$ cat config.mk
export PLATFORM = ihp-sg13g2
export DESIGN_NAME = rr_packet_arb
export DESIGN_NICKNAME = d
export VERILOG_FILES = /design/src/rtl/rr_packet_arb_pkg.sv /design/src/rtl/rr_packet_arb_pick.sv /design/src/rtl/rr_packet_arb.sv
export SDC_FILE = /design/constraint.sdc
export NUM_CORES = 1
export LEC_CHECK = 0
export BUFFER_PORTS_ARGS = -buffer_cell sg13g2_buf_2
export CORE_UTILIZATION = 47
export DETAILED_ROUTE_END_ITERATION = 6
export PLACE_DENSITY_LB_ADDON = 0.05
export SYNTH_ARGS = -nofsm -noshare
export SYNTH_HDL_FRONTEND = slang
export SYNTH_SLANG_ARGS = --single-unit
$ cat constraint.sdc
create_clock -name clk -period 1.3 [get_ports clk]
set_clock_uncertainty 0.05 [all_clocks]
set_input_delay 0.065 -clock clk [delete_from_list [all_inputs] [get_ports clk]]
set_output_delay 0.065 -clock clk [all_outputs]
set_load 0.1 [all_outputs]
$ cat src/rtl/rr_packet_arb_pkg.sv
// Shared types and helpers for the round-robin packet arbiter family.
package rr_packet_arb_pkg;

  typedef enum logic {
    IDLE = 1'b0,
    LOCK = 1'b1
  } arb_state_t;

  // Channel tag width: clog2 of the port count, never narrower than one bit.
  function automatic int chan_width(input int n);
    return (n <= 2) ? 1 : $clog2(n);
  endfunction

endpackage

$ cat src/rtl/rr_packet_arb_pick.sv
// Rotate-priority-rotate finder: first set request at or above ptr, wrapping.
module rr_pick #(
  parameter int N     = 4,
  parameter int PTR_W = 2
) (
  input  logic [N-1:0]     req,
  input  logic [PTR_W-1:0] ptr,
  output logic             found,
  output logic [PTR_W-1:0] idx
);

  logic [N-1:0]     rot;
  logic [PTR_W-1:0] off;

  function automatic logic [PTR_W-1:0] mod_add(input logic [PTR_W-1:0] a,
                                               input logic [PTR_W-1:0] b);
    logic [PTR_W:0] s;
    s = {1'b0, a} + {1'b0, b};
    if (s >= (PTR_W+1)'(N)) s = s - (PTR_W+1)'(N);
    return s[PTR_W-1:0];
  endfunction

  always_comb begin
    rot = '0;
    for (int i = 0; i < N; i++) rot[i] = req[mod_add(ptr, PTR_W'(i))];
  end

  // Lowest rotated position wins, so scan downward and keep the last hit.
  always_comb begin
    off = '0;
    for (int i = N - 1; i >= 0; i--) begin
      if (rot[i]) off = PTR_W'(i);
    end
  end

  assign found = |req;
  assign idx   = mod_add(ptr, off);

endmodule

$ cat src/rtl/rr_packet_arb.sv
// Round-robin packet arbiter: grant held until eop, registered main+backup output stage.
module rr_packet_arb
  import rr_packet_arb_pkg::*;
#(
  parameter int NUM_PORTS = 4,
  parameter int WIDTH     = 16,
  parameter int CHAN_W    = chan_width(NUM_PORTS)
) (
  input  logic                       clk,
  input  logic                       arst,
  input  logic [NUM_PORTS-1:0]       valid_i,
  input  logic [NUM_PORTS*WIDTH-1:0] dat_i,
  input  logic [NUM_PORTS-1:0]       eop_i,
  output logic [NUM_PORTS-1:0]       ready_i,
  output logic                       valid_o,
  output logic [WIDTH-1:0]           dat_o,
  output logic                       eop_o,
  output logic [CHAN_W-1:0]          chan_o,
  input  logic                       ready_o
);

  arb_state_t        state, state_nxt;
  logic [CHAN_W-1:0] grant, grant_nxt;
  logic [CHAN_W-1:0] ptr, ptr_nxt;
  logic              pick_found;
  logic [CHAN_W-1:0] pick_idx;

  logic              bk_valid;
  logic [WIDTH-1:0]  bk_dat;
  logic              bk_eop;
  logic [CHAN_W-1:0] bk_chan;

  logic              in_xfer;
  logic              out_xfer;
  logic [WIDTH-1:0]  in_dat;
  logic              in_eop;

  rr_pick #(
    .N     (NUM_PORTS),
    .PTR_W (CHAN_W)
  ) u_pick (
    .req   (valid_i),
    .ptr   (ptr),
    .found (pick_found),
    .idx   (pick_idx)
  );

  // ready_i depends only on registered state, keeping ready_o off this path.
  assign ready_i  = (state == LOCK && !bk_valid) ? (NUM_PORTS'(1) << grant) : '0;
  assign in_dat   = dat_i[int'(grant)*WIDTH +: WIDTH];
  assign in_eop   = eop_i[grant];
  assign in_xfer  = (state == LOCK) && !bk_valid && valid_i[grant];
  assign out_xfer = valid_o && ready_o;

  always_ff @(posedge clk or posedge arst) begin
    if (arst) begin
      state <= IDLE;
      grant <= '0;
      ptr   <= '0;
    end else begin
      state <= state_nxt;
      grant <= grant_nxt;
      ptr   <= ptr_nxt;
    end
  end

  always_comb begin
    state_nxt = state;
    grant_nxt = grant;
    ptr_nxt   = ptr;
    case (state)
      IDLE: begin
        if (pick_found) begin
          grant_nxt = pick_idx;
          state_nxt = LOCK;
        end
      end
      LOCK: begin
        if (in_xfer && in_eop) begin
          state_nxt = IDLE;
          ptr_nxt   = (grant == CHAN_W'(NUM_PORTS - 1)) ? '0 : grant + 1'b1;
        end
      end
      default: state_nxt = IDLE;
    endcase
  end

  // An accepted beat always has an empty backup, so main takes it whenever main is free or draining.
  always_ff @(posedge clk or posedge arst) begin
    if (arst) begin
      valid_o  <= 1'b0;
      dat_o    <= '0;
      eop_o    <= 1'b0;
      chan_o   <= '0;
      bk_valid <= 1'b0;
      bk_dat   <= '0;
      bk_eop   <= 1'b0;
      bk_chan  <= '0;
    end else if (in_xfer) begin
      if (!valid_o || out_xfer) begin
        valid_o <= 1'b1;
        dat_o   <= in_dat;
        eop_o   <= in_eop;
        chan_o  <= grant;
      end else begin
        bk_valid <= 1'b1;
        bk_dat   <= in_dat;
        bk_eop   <= in_eop;
        bk_chan  <= grant;
      end
    end else if (out_xfer) begin
      if (bk_valid) begin
        dat_o    <= bk_dat;
        eop_o    <= bk_eop;
        chan_o   <= bk_chan;
        bk_valid <= 1'b0;
      end else begin
        valid_o <= 1'b0;
      end
    end
  end

endmodule

==> results.txt, run 1 <==
* Number of sinks on the clock net: 45
- Counting the buffers created by CTS gives 9.
- Hpwl dp: 7580 um
- Setup slack on the worst reg-to-reg path comes out at 0.07 ns.
* Category of the worst setup path launch point: flip-flop
- The top cell types in the final layout, fill and taps aside, are buf_2, mux2_1, dfrbpq_1.
- Of the cells placed in the final design, the portion with a size suffix greater than 1 is 39.9%.
* Total Routed Length: 9240 um
* Final cell utilization of the core: 60.7%
* Vias in the first global route: 2089
- H-tree Lvls: 3
- Row Count: 26
* ANT cells: 0
- The count of nets left with antenna violations once routing finished came out at 0.
* CTS tree: built
- The worst register-to-register path ends at dat_o[2].
- Signal routing reaches up to Metal5.
* Gr usage total: 7.08%
- Entering global routing, the biggest net connects 9 pins.
- Classification of the worst setup path: reg -> reg
- The synthesized netlist devotes under 10% of its cell area to simple gates.
- The die is between 100 and 150 um wide.
* Combinational cell fraction of total power: 54.8%
* Placed standard-cell area: 5710 sq um
* Pins over their fanout limit: 0
* Worst hold-check slack: 0.0424 ns
- Die ar.: 18200 sq um
* Maxcap violations: 0
- In this run switching power makes up a little over a third of total power.
- Final routed DRC violation total: 0
- A synthesized cell averages about 25 sq um.
* Relative slew slack: 89.0%
- In this run, distinct cell masters in the synthesized netlist total 26.
* Post-Syn Area: 4680 sq um
- Starting Density: 47.9%
* Post-Synthesis Net Count: about 260
- Wire segments on Metal4 add up to 32 um in the final route.
* Number of fillers in the final layout: 503
* Metal3 wire len: 4290 um
* Wire length on Metal2: between 4000 and 5000 um
- Area Overhead vs Synth: 26.7%
- Pleak: 284 nW
- The run finished with clean final reports.
- Clock group share of total power: 7.0%
* Clock root buffer master: buf_4
- The first global-routing pass estimated between 10000 and 15000 um of wire.
* Tightest Hold Check Type: in -> reg
* Average wire per cell in the routed design: 28.6 um
* Final Cycle Share: 94.5%
- Most frequent standard cell in the layout excluding fill and tap cells: buf_2
* Sequential fraction of the synthesis area: ~47%
- In the routed layout, each cell is associated on average with a via count of 5.65.
- The worst setup path is captured at a flip-flop.
- Counting every instance in the synthesized netlist gives 187.
- Data arrives at the worst endpoint at 1.30 ns.
* Main combinational cell family by area after synthesis: multiplexers
- For the pin with the worst max-slew slack, the measured transition is 0.277 ns.
- Count of warnings emitted by yosys: 1
- Die Ht: 135 um
- Register bit count reported by yosys: 45
- Port buffering added 98 buffers.
- Setup violations remaining at the end of the flow were counted as 0.
- The number of slew-limit violations in the final report was 0.
* Post-synthesis compound-gate area fraction: 4.34%
* Largest fanout of any net on the critical path: 8
- Crit path required time: 1.37 ns
- Maximum count of clock buffers along a single path: 2
- In this run the power density over the cells is 1370 nW/um^2.
- Of the post-synthesis cell area, the part taken by muxes is a little over a third.
- XOR/XNOR share of the synthesized area: less than 1%
- Tapcell count: 0
* Hold path startpoint: ready_o
* Sequential Area: 2210 sq um
* Portion of total power attributed to sequential cells: between 30% and 40%
* Post-route setup TNS: 0 ns
* NetSw: approximately 2.9 mW
- The startpoint identified for the worst register-to-register timing path is grant[1].
- The final-report hold violation count was 0.
- After the last flow step, the layout net total stands at about 400.
- Number of DRC violations after detailed-routing iteration 0: a little under 90
- The total overflow left after global routing is 0.
* Insertion delay to the later sink of the worst-skew pair: 0.23 ns
- The initial antenna violation count came to 0.
- Peak supply drop: 0.00784 V
- For hold timing, the worst endpoint is valid_o.
- Period minus WS final: 1.23 ns
* Count of boundary I/O pins: 99
- Timing would allow up to 814 MHz.
- Depth of the most critical reg-to-reg path: 7
- Before antenna repair, the detailed router went through 4 iterations.
- Final Instance Area: just under 6000 sq um
- Internal cell power: 5.27 mW
- OpenSTA, run right after detailed placement, puts the worst setup slack at -0.0351 ns.
- Across all layers, the routed design uses 1825 vias.
* Core area: 9770 sq um
- Along the worst hold path, the cell count comes to 3.
- Worst-path clk slew: 0.05 ns
* Min setup slack post-route: 0.0711 ns
* Gpl congestion: 0.520
- The multi-input combinational cells in the finished layout cover a total of 2170 sq um.
==> kinds of logic (layout without fill, tap and decap cells) <==
logic type / count (synthesis) / in the layout
AND/OR/NAND/NOR: 27 / 27
multiplexers: 75 / 75
buffers and inverters: 19 / 155
AO/OA/AOI/OAI: 20 / 20
flip-flops: 45 / 45
XOR/XNOR: 1 / 1
==> metrics by stage <==
step                      power, mW  cells
after global routing           8.55    323
after floorplan                6.80    187
after CTS                      8.15    321
after global placement         7.52    307
after detailed placement       7.55    307
final                          8.14    323
==> sequential cells by signal, summed over array words and instances, names as in the netlist <==
signal and count:
dat_o 16, ptr 2, bk_chan 2, eop_o 1, grant 2, bk_dat 16, bk_eop 1, chan_o 2
bk_valid 1, valid_o 1, state 1
==> routing by layer <==
metal,vias to the layer above,global-route usage [%]
Metal1,1015,-
Metal2,791,17.2
Metal5,-,0
Metal4,4,0
Metal3,15,11.7
==> power by group through the flow <==
stage | sequential, mW | combinational (mW) | clock [mW]
after global placement | 3.13 | 4.39 | 0
after detailed placement | 3.14 | 4.42 | 0
after CTS | 3.12 | 4.45 | 0.582
after global routing | 3.18 | 4.73 | 0.640
final | 3.11 | 4.46 | 0.568
after floorplan | 4.11 | 2.69 | 0
==> Yosys cell counts <==
master / number / area [sq um]
and2_1: 1 / 9.07
buf_2: 1 / 9.07
nor2b_1: 2 / 18.1
nand2_1: 5 / 36.3
buf_16: 2 / 90.7
nor2b_2: 1 / 12.7
buf_1: 2 / 14.5
mux2_1: 58 / 1050
dfrbpq_1: 45 / 2200
and3_1: 3 / 38.1
buf_8: 6 / 142
inv_1: 7 / 38.1
xnor2_1: 1 / 14.5
nand3_1: 2 / 18.1
a21o_1: 4 / 50.8
nand2b_1: 4 / 36.3
a21oi_1: 3 / 27.2
o21ai_1: 11 / 99.8
or2_1: 1 / 9.07
nand2b_2: 1 / 14.5
nand3b_1: 1 / 12.7
dlygate4sd1_1: 1 / 14.5
mux4_1: 17 / 648
a21oi_2: 1 / 14.5
a22oi_1: 1 / 10.8
nor2_1: 6 / 43.5
==> critical path: stages (launching register included) <==
cell	delay (ns)
dfrbpq_2	0.21
mux2_1	0.17
nand3_1	0.07
nand2b_2	0.08
o21ai_1	0.15
buf_2	0.13
buf_8	0.09
mux2_1	0.15
==> worst max path at each step <==
stage | from | to | cells after the start
floorplan | grant[1] | chan_o[0] | 8
global placement | grant[1] | dat_o[11] | 5
detailed placement | grant[1] | dat_o[11] | 5
CTS | grant[1] | dat_o[2] | 5
global route | grant[1] | dat_o[2] | 7
finish | grant[1] | dat_o[2] | 7
==> timing repair <==
| action | in CTS | in global routing |
|---|---|---|
| setup buffers | 2 | 2 |
| pin swaps | 0 | 2 |
| hold buffers | 0 | 0 |
| setup endpoints to repair | 7 | 41 |
| resized for setup | 2 | 7 |
==> area by class of cell <==
type / instances / area share, %
Sequential cell: 45 / 37.2
Clock inverter: 3 / 0.275
Clock buffer: 9 / 2.20
Timing Repair Buffer: 136 / 23.1
Inverter: 7 / 0.643
Multi-Input combinational cell: 123 / 36.6
Power figures use the tool's default switching activity.
==> run 2: changes to the inputs <==
--- a/config.mk
+++ b/config.mk
@@ -6,7 +6,7 @@
 export NUM_CORES = 1
 export LEC_CHECK = 0
 export BUFFER_PORTS_ARGS = -buffer_cell sg13g2_buf_2
-export CORE_UTILIZATION = 47
+export CORE_UTILIZATION = 52
 export DETAILED_ROUTE_END_ITERATION = 6
 export PLACE_DENSITY_LB_ADDON = 0.05
 export SYNTH_ARGS = -nofsm -noshare
==> constraint.sdc (replaced) <==
create_clock -name clk -period 1.4 [get_ports clk]
set_clock_uncertainty 0.05 [all_clocks]
set_input_delay 0.07 -clock clk [delete_from_list [all_inputs] [get_ports clk]]
set_output_delay 0.07 -clock clk [all_outputs]
set_load 0.1 [all_outputs]
==> results.txt, run 2 (same netlist as run 1, synthesis figures left out) <==
- The kind of cell adding the most delay to the critical path is multiplexers (unchanged).
* Period minus WS final: 1.34 ns (was 1.23 ns)
- The count of inserted tapcells came to 0 (unchanged).
- Die Ht: 130 um (was 135 um)
- Status: complete, no violations (unchanged).
- Crit. End Element: flip-flop (unchanged)
* Largest fanout of any net on the critical path: 8 (unchanged)
- The core area was 8580 sq um (was 9770 sq um).
- Worst Hold Depth: 3 (unchanged)
- Hpwl dp: 7480 um (was 7580 um)
- Insertion delay to the later sink of the worst-skew pair: 0.23 ns (about the same)
- Starting Density: 54.5% (was 47.9%)
- End of the worst register-to-register path: dat_o[8] (was dat_o[2])
- The dominant cell type by count on the critical path was mux2_1 (unchanged).
- Row Count: 24 (was 26)
- The worst slew slack as a fraction of its limit was 88.5% (was 89.0%).
* Chip width: 130 um (was 135 um)
- Number of buffers added to fix hold violations after cts: 0 (unchanged)
- The leakage power figure is 219 nW (was 284 nW).
- The Metal4 layer wire length in the routed design was 39 um (was 32 um).
- The worst min-delay path startpoint is ready_o (unchanged).
- The actual slew at the worst max-slew pin was 0.289 ns (was 0.277 ns).
- Final setup violation count: 0 (unchanged)
* Number of DRC violations after detailed-routing iteration 0: 86 (was 88)
- Power per cell area: 1280 nW/um^2 (was 1370 nW/um^2)
* Number of buffers created by CTS: 9 (unchanged)
* Critical Path AT: 1.41 ns (was 1.30 ns)
- CTS tree: built (unchanged)
- The accumulated negative setup slack came to 0 ns (unchanged).
- The layout-stage area growth over the synthesis result was 23.7% (was 26.7%).
- The maximum clock path buffer count is 2 (unchanged).
- The final-report hold violation count came to 0 (unchanged).
- The residual antenna-violating net count after detailed routing came to 0 (unchanged).
- The number of slew-limit violations in the final report is 0 (unchanged).
* ANT cells: 0 (unchanged)
* F_max: 748 MHz (was 814 MHz)
* Global Route Metal3 Usage: 12.6% (was 11.7%)
* Clock root buffer master: buf_4 (unchanged)
- Maxcap violations: 0 (unchanged)
* Worst-path clk slew: 0.05 ns (about the same)
- The pin count of the biggest net entering global routing is 9 (unchanged).
- The number of fill cells in the layout was 400 (was 503).
* Final Instance Area: 5790 sq um (was 5930 sq um)
* Classification of the worst setup path: reg -> reg (unchanged)
* Global-route wire length before repair: 14200 um (was 14000 um)
- The sink count of the clock tree is 45 (unchanged).
* Tightest Hold Check Type: in -> reg (unchanged)
* Biggest regs: bk_dat: 16 flops, dat_o: 16 flops (unchanged)
* Wire length on Metal2: 5110 um (was 4910 um)
- Final routed DRC violation total: 0 (unchanged)
- Global routing's busiest layer: Metal2 (unchanged)
- Terminating pin of the worst hold path: valid_o (unchanged)
* Post-placement setup slack: 0.0454 ns (was -0.0351 ns)
* Depth of the most critical reg-to-reg path: 7 (unchanged)
- Total power: 7.43 mW (was 8.14 mW)
- The share of cells above drive strength 1 came to 39.5% (was 39.9%).
* Total Routed Length: 9330 um (was 9240 um)
* Pins over their fanout limit: 0 (unchanged)
- The worst-case hold slack was 0.0421 ns (was 0.0424 ns).
- The detailed-routing iteration count for the pre-antenna-repair pass was 4 (unchanged).
- Count of boundary I/O pins: 99 (unchanged)
* Crit path largest cell delay: 0.22 ns (was 0.21 ns)
- Peak supply drop: 0.00597 V (was 0.00784 V)
- The vias per cell was 5.90 (was 5.65).
- The initial antenna violation count was 0 (unchanged).
- Final Cycle Share: 95.5% (was 94.5%)
- The cell with the largest stage delay on the worst path is dfrbpq_2 (unchanged).
- The total number of H-tree levels came to 3 (unchanged).
- IO Port Bufs: 98 (unchanged)
* Most frequent cells in the layout: buf_2, mux2_1, dfrbpq_1 (unchanged)
- Register-to-register setup slack: 0.06 ns (was 0.07 ns)
- Category of the worst setup path launch point: flip-flop (unchanged)
- Min setup slack post-route: 0.0635 ns (was 0.0711 ns)
- Placed standard-cell area: 5580 sq um (was 5710 sq um)
- The full die area was 16900 sq um (was 18200 sq um).
* Metal4 demand-to-capacity share in global routing: 0% (unchanged)
* Vias in the first global route: 2068 (was 2089)
- Average wire per cell in the routed design: 29.7 um (was 28.6 um)
- The count of vias placed by the detailed router is 1853 (was 1825).
- The Metal3 layer wire length in the routed design came to 4190 um (was 4290 um).
- The total routing usage reported by global routing was 7.62% (was 7.08%).
* Crit path required time: 1.47 ns (was 1.37 ns)
- The sum of buffers and inverters on the critical path was 2 (unchanged).
- The final layout net count was 388 (was 397).
* Series of cell instances along the critical path: mux2_1 > nand3_1 > nand2b_2 > o21ai_1 > buf_4 > buf_8 > mux2_1 (was mux2_1 > nand3_1 > nand2b_2 > o21ai_1 > buf_2 > buf_8 > mux2_1)
- Most frequent standard cell in the layout excluding fill and tap cells: buf_2 (unchanged)
- Worst reg2reg startpoint: grant[1] (unchanged)
- The remaining global-route overflow is 0 (unchanged).
- The Metal2 capacity usage during global routing is 18.6% (was 17.2%).
* Gpl congestion: 0.554 (was 0.520)
## run 2: worst max-delay path by stage
| stage | cells after the start | from | slack [ns] | endpoint |
|---|---|---|---|---|
| 2_1_floorplan | 4 | grant[1] | 0.08 | ready_i[3] |
| 3_3_place_gp | 7 | bk_valid | 0.09 | dat_o[6] |
| 3_5_place_dp | 7 | grant[1] | 0.05 | dat_o[8] |
| 4_1_cts | 5 | grant[1] | 0.02 | ready_i[2] |
| 5_1_grt | 7 | bk_valid | -0.01 | dat_o[5] |
| 6_report | 7 | grant[1] | 0.06 | dat_o[8] |
## run 2: metrics by stage
step           utilization [%]  instances
6_report                  67.4        314
5_1_grt                   67.4        314
4_1_cts                   67.0        312
3_5_place_dp              65.0        300
3_3_place_gp              65.0        300
2_1_floorplan                -        187
## run 2: worst register-to-register path: stages, from the launching register on
cell and delay [ns]:
dfrbpq_2 0.22, mux2_1 0.18, nand3_1 0.07, nand2b_2 0.10, o21ai_1 0.17, buf_4 0.17
buf_8 0.10, mux2_1 0.15
## run 2: area by class of cell
class	instances	area, sq um	area share [%]
sequential	45	2210	38.1
clock inverter	3	16.3	0.282
clock buffer	9	131	2.26
timing repair buffer	127	1230	21.2
inverter	7	38.1	0.659
multi-input combinational	123	2170	37.4
## run 2: power breakdown
group / internal (mW) / switching, mW
Combinational: 1.87 / 2.12
Clock: 0.243 / 0.299
Sequential: 2.66 / 0.235
## run 2: repair_timing
action                     CTS  global route
resized for setup            4             7
setup endpoints to repair    3            31
setup buffers                0             2
## run 2: metal layers
metal   up-vias  part of all wire [%]
Metal1      997                     -
Metal2      846                    55
Metal3       10                    45
Metal5        -                     0
Metal4        0                  0.42
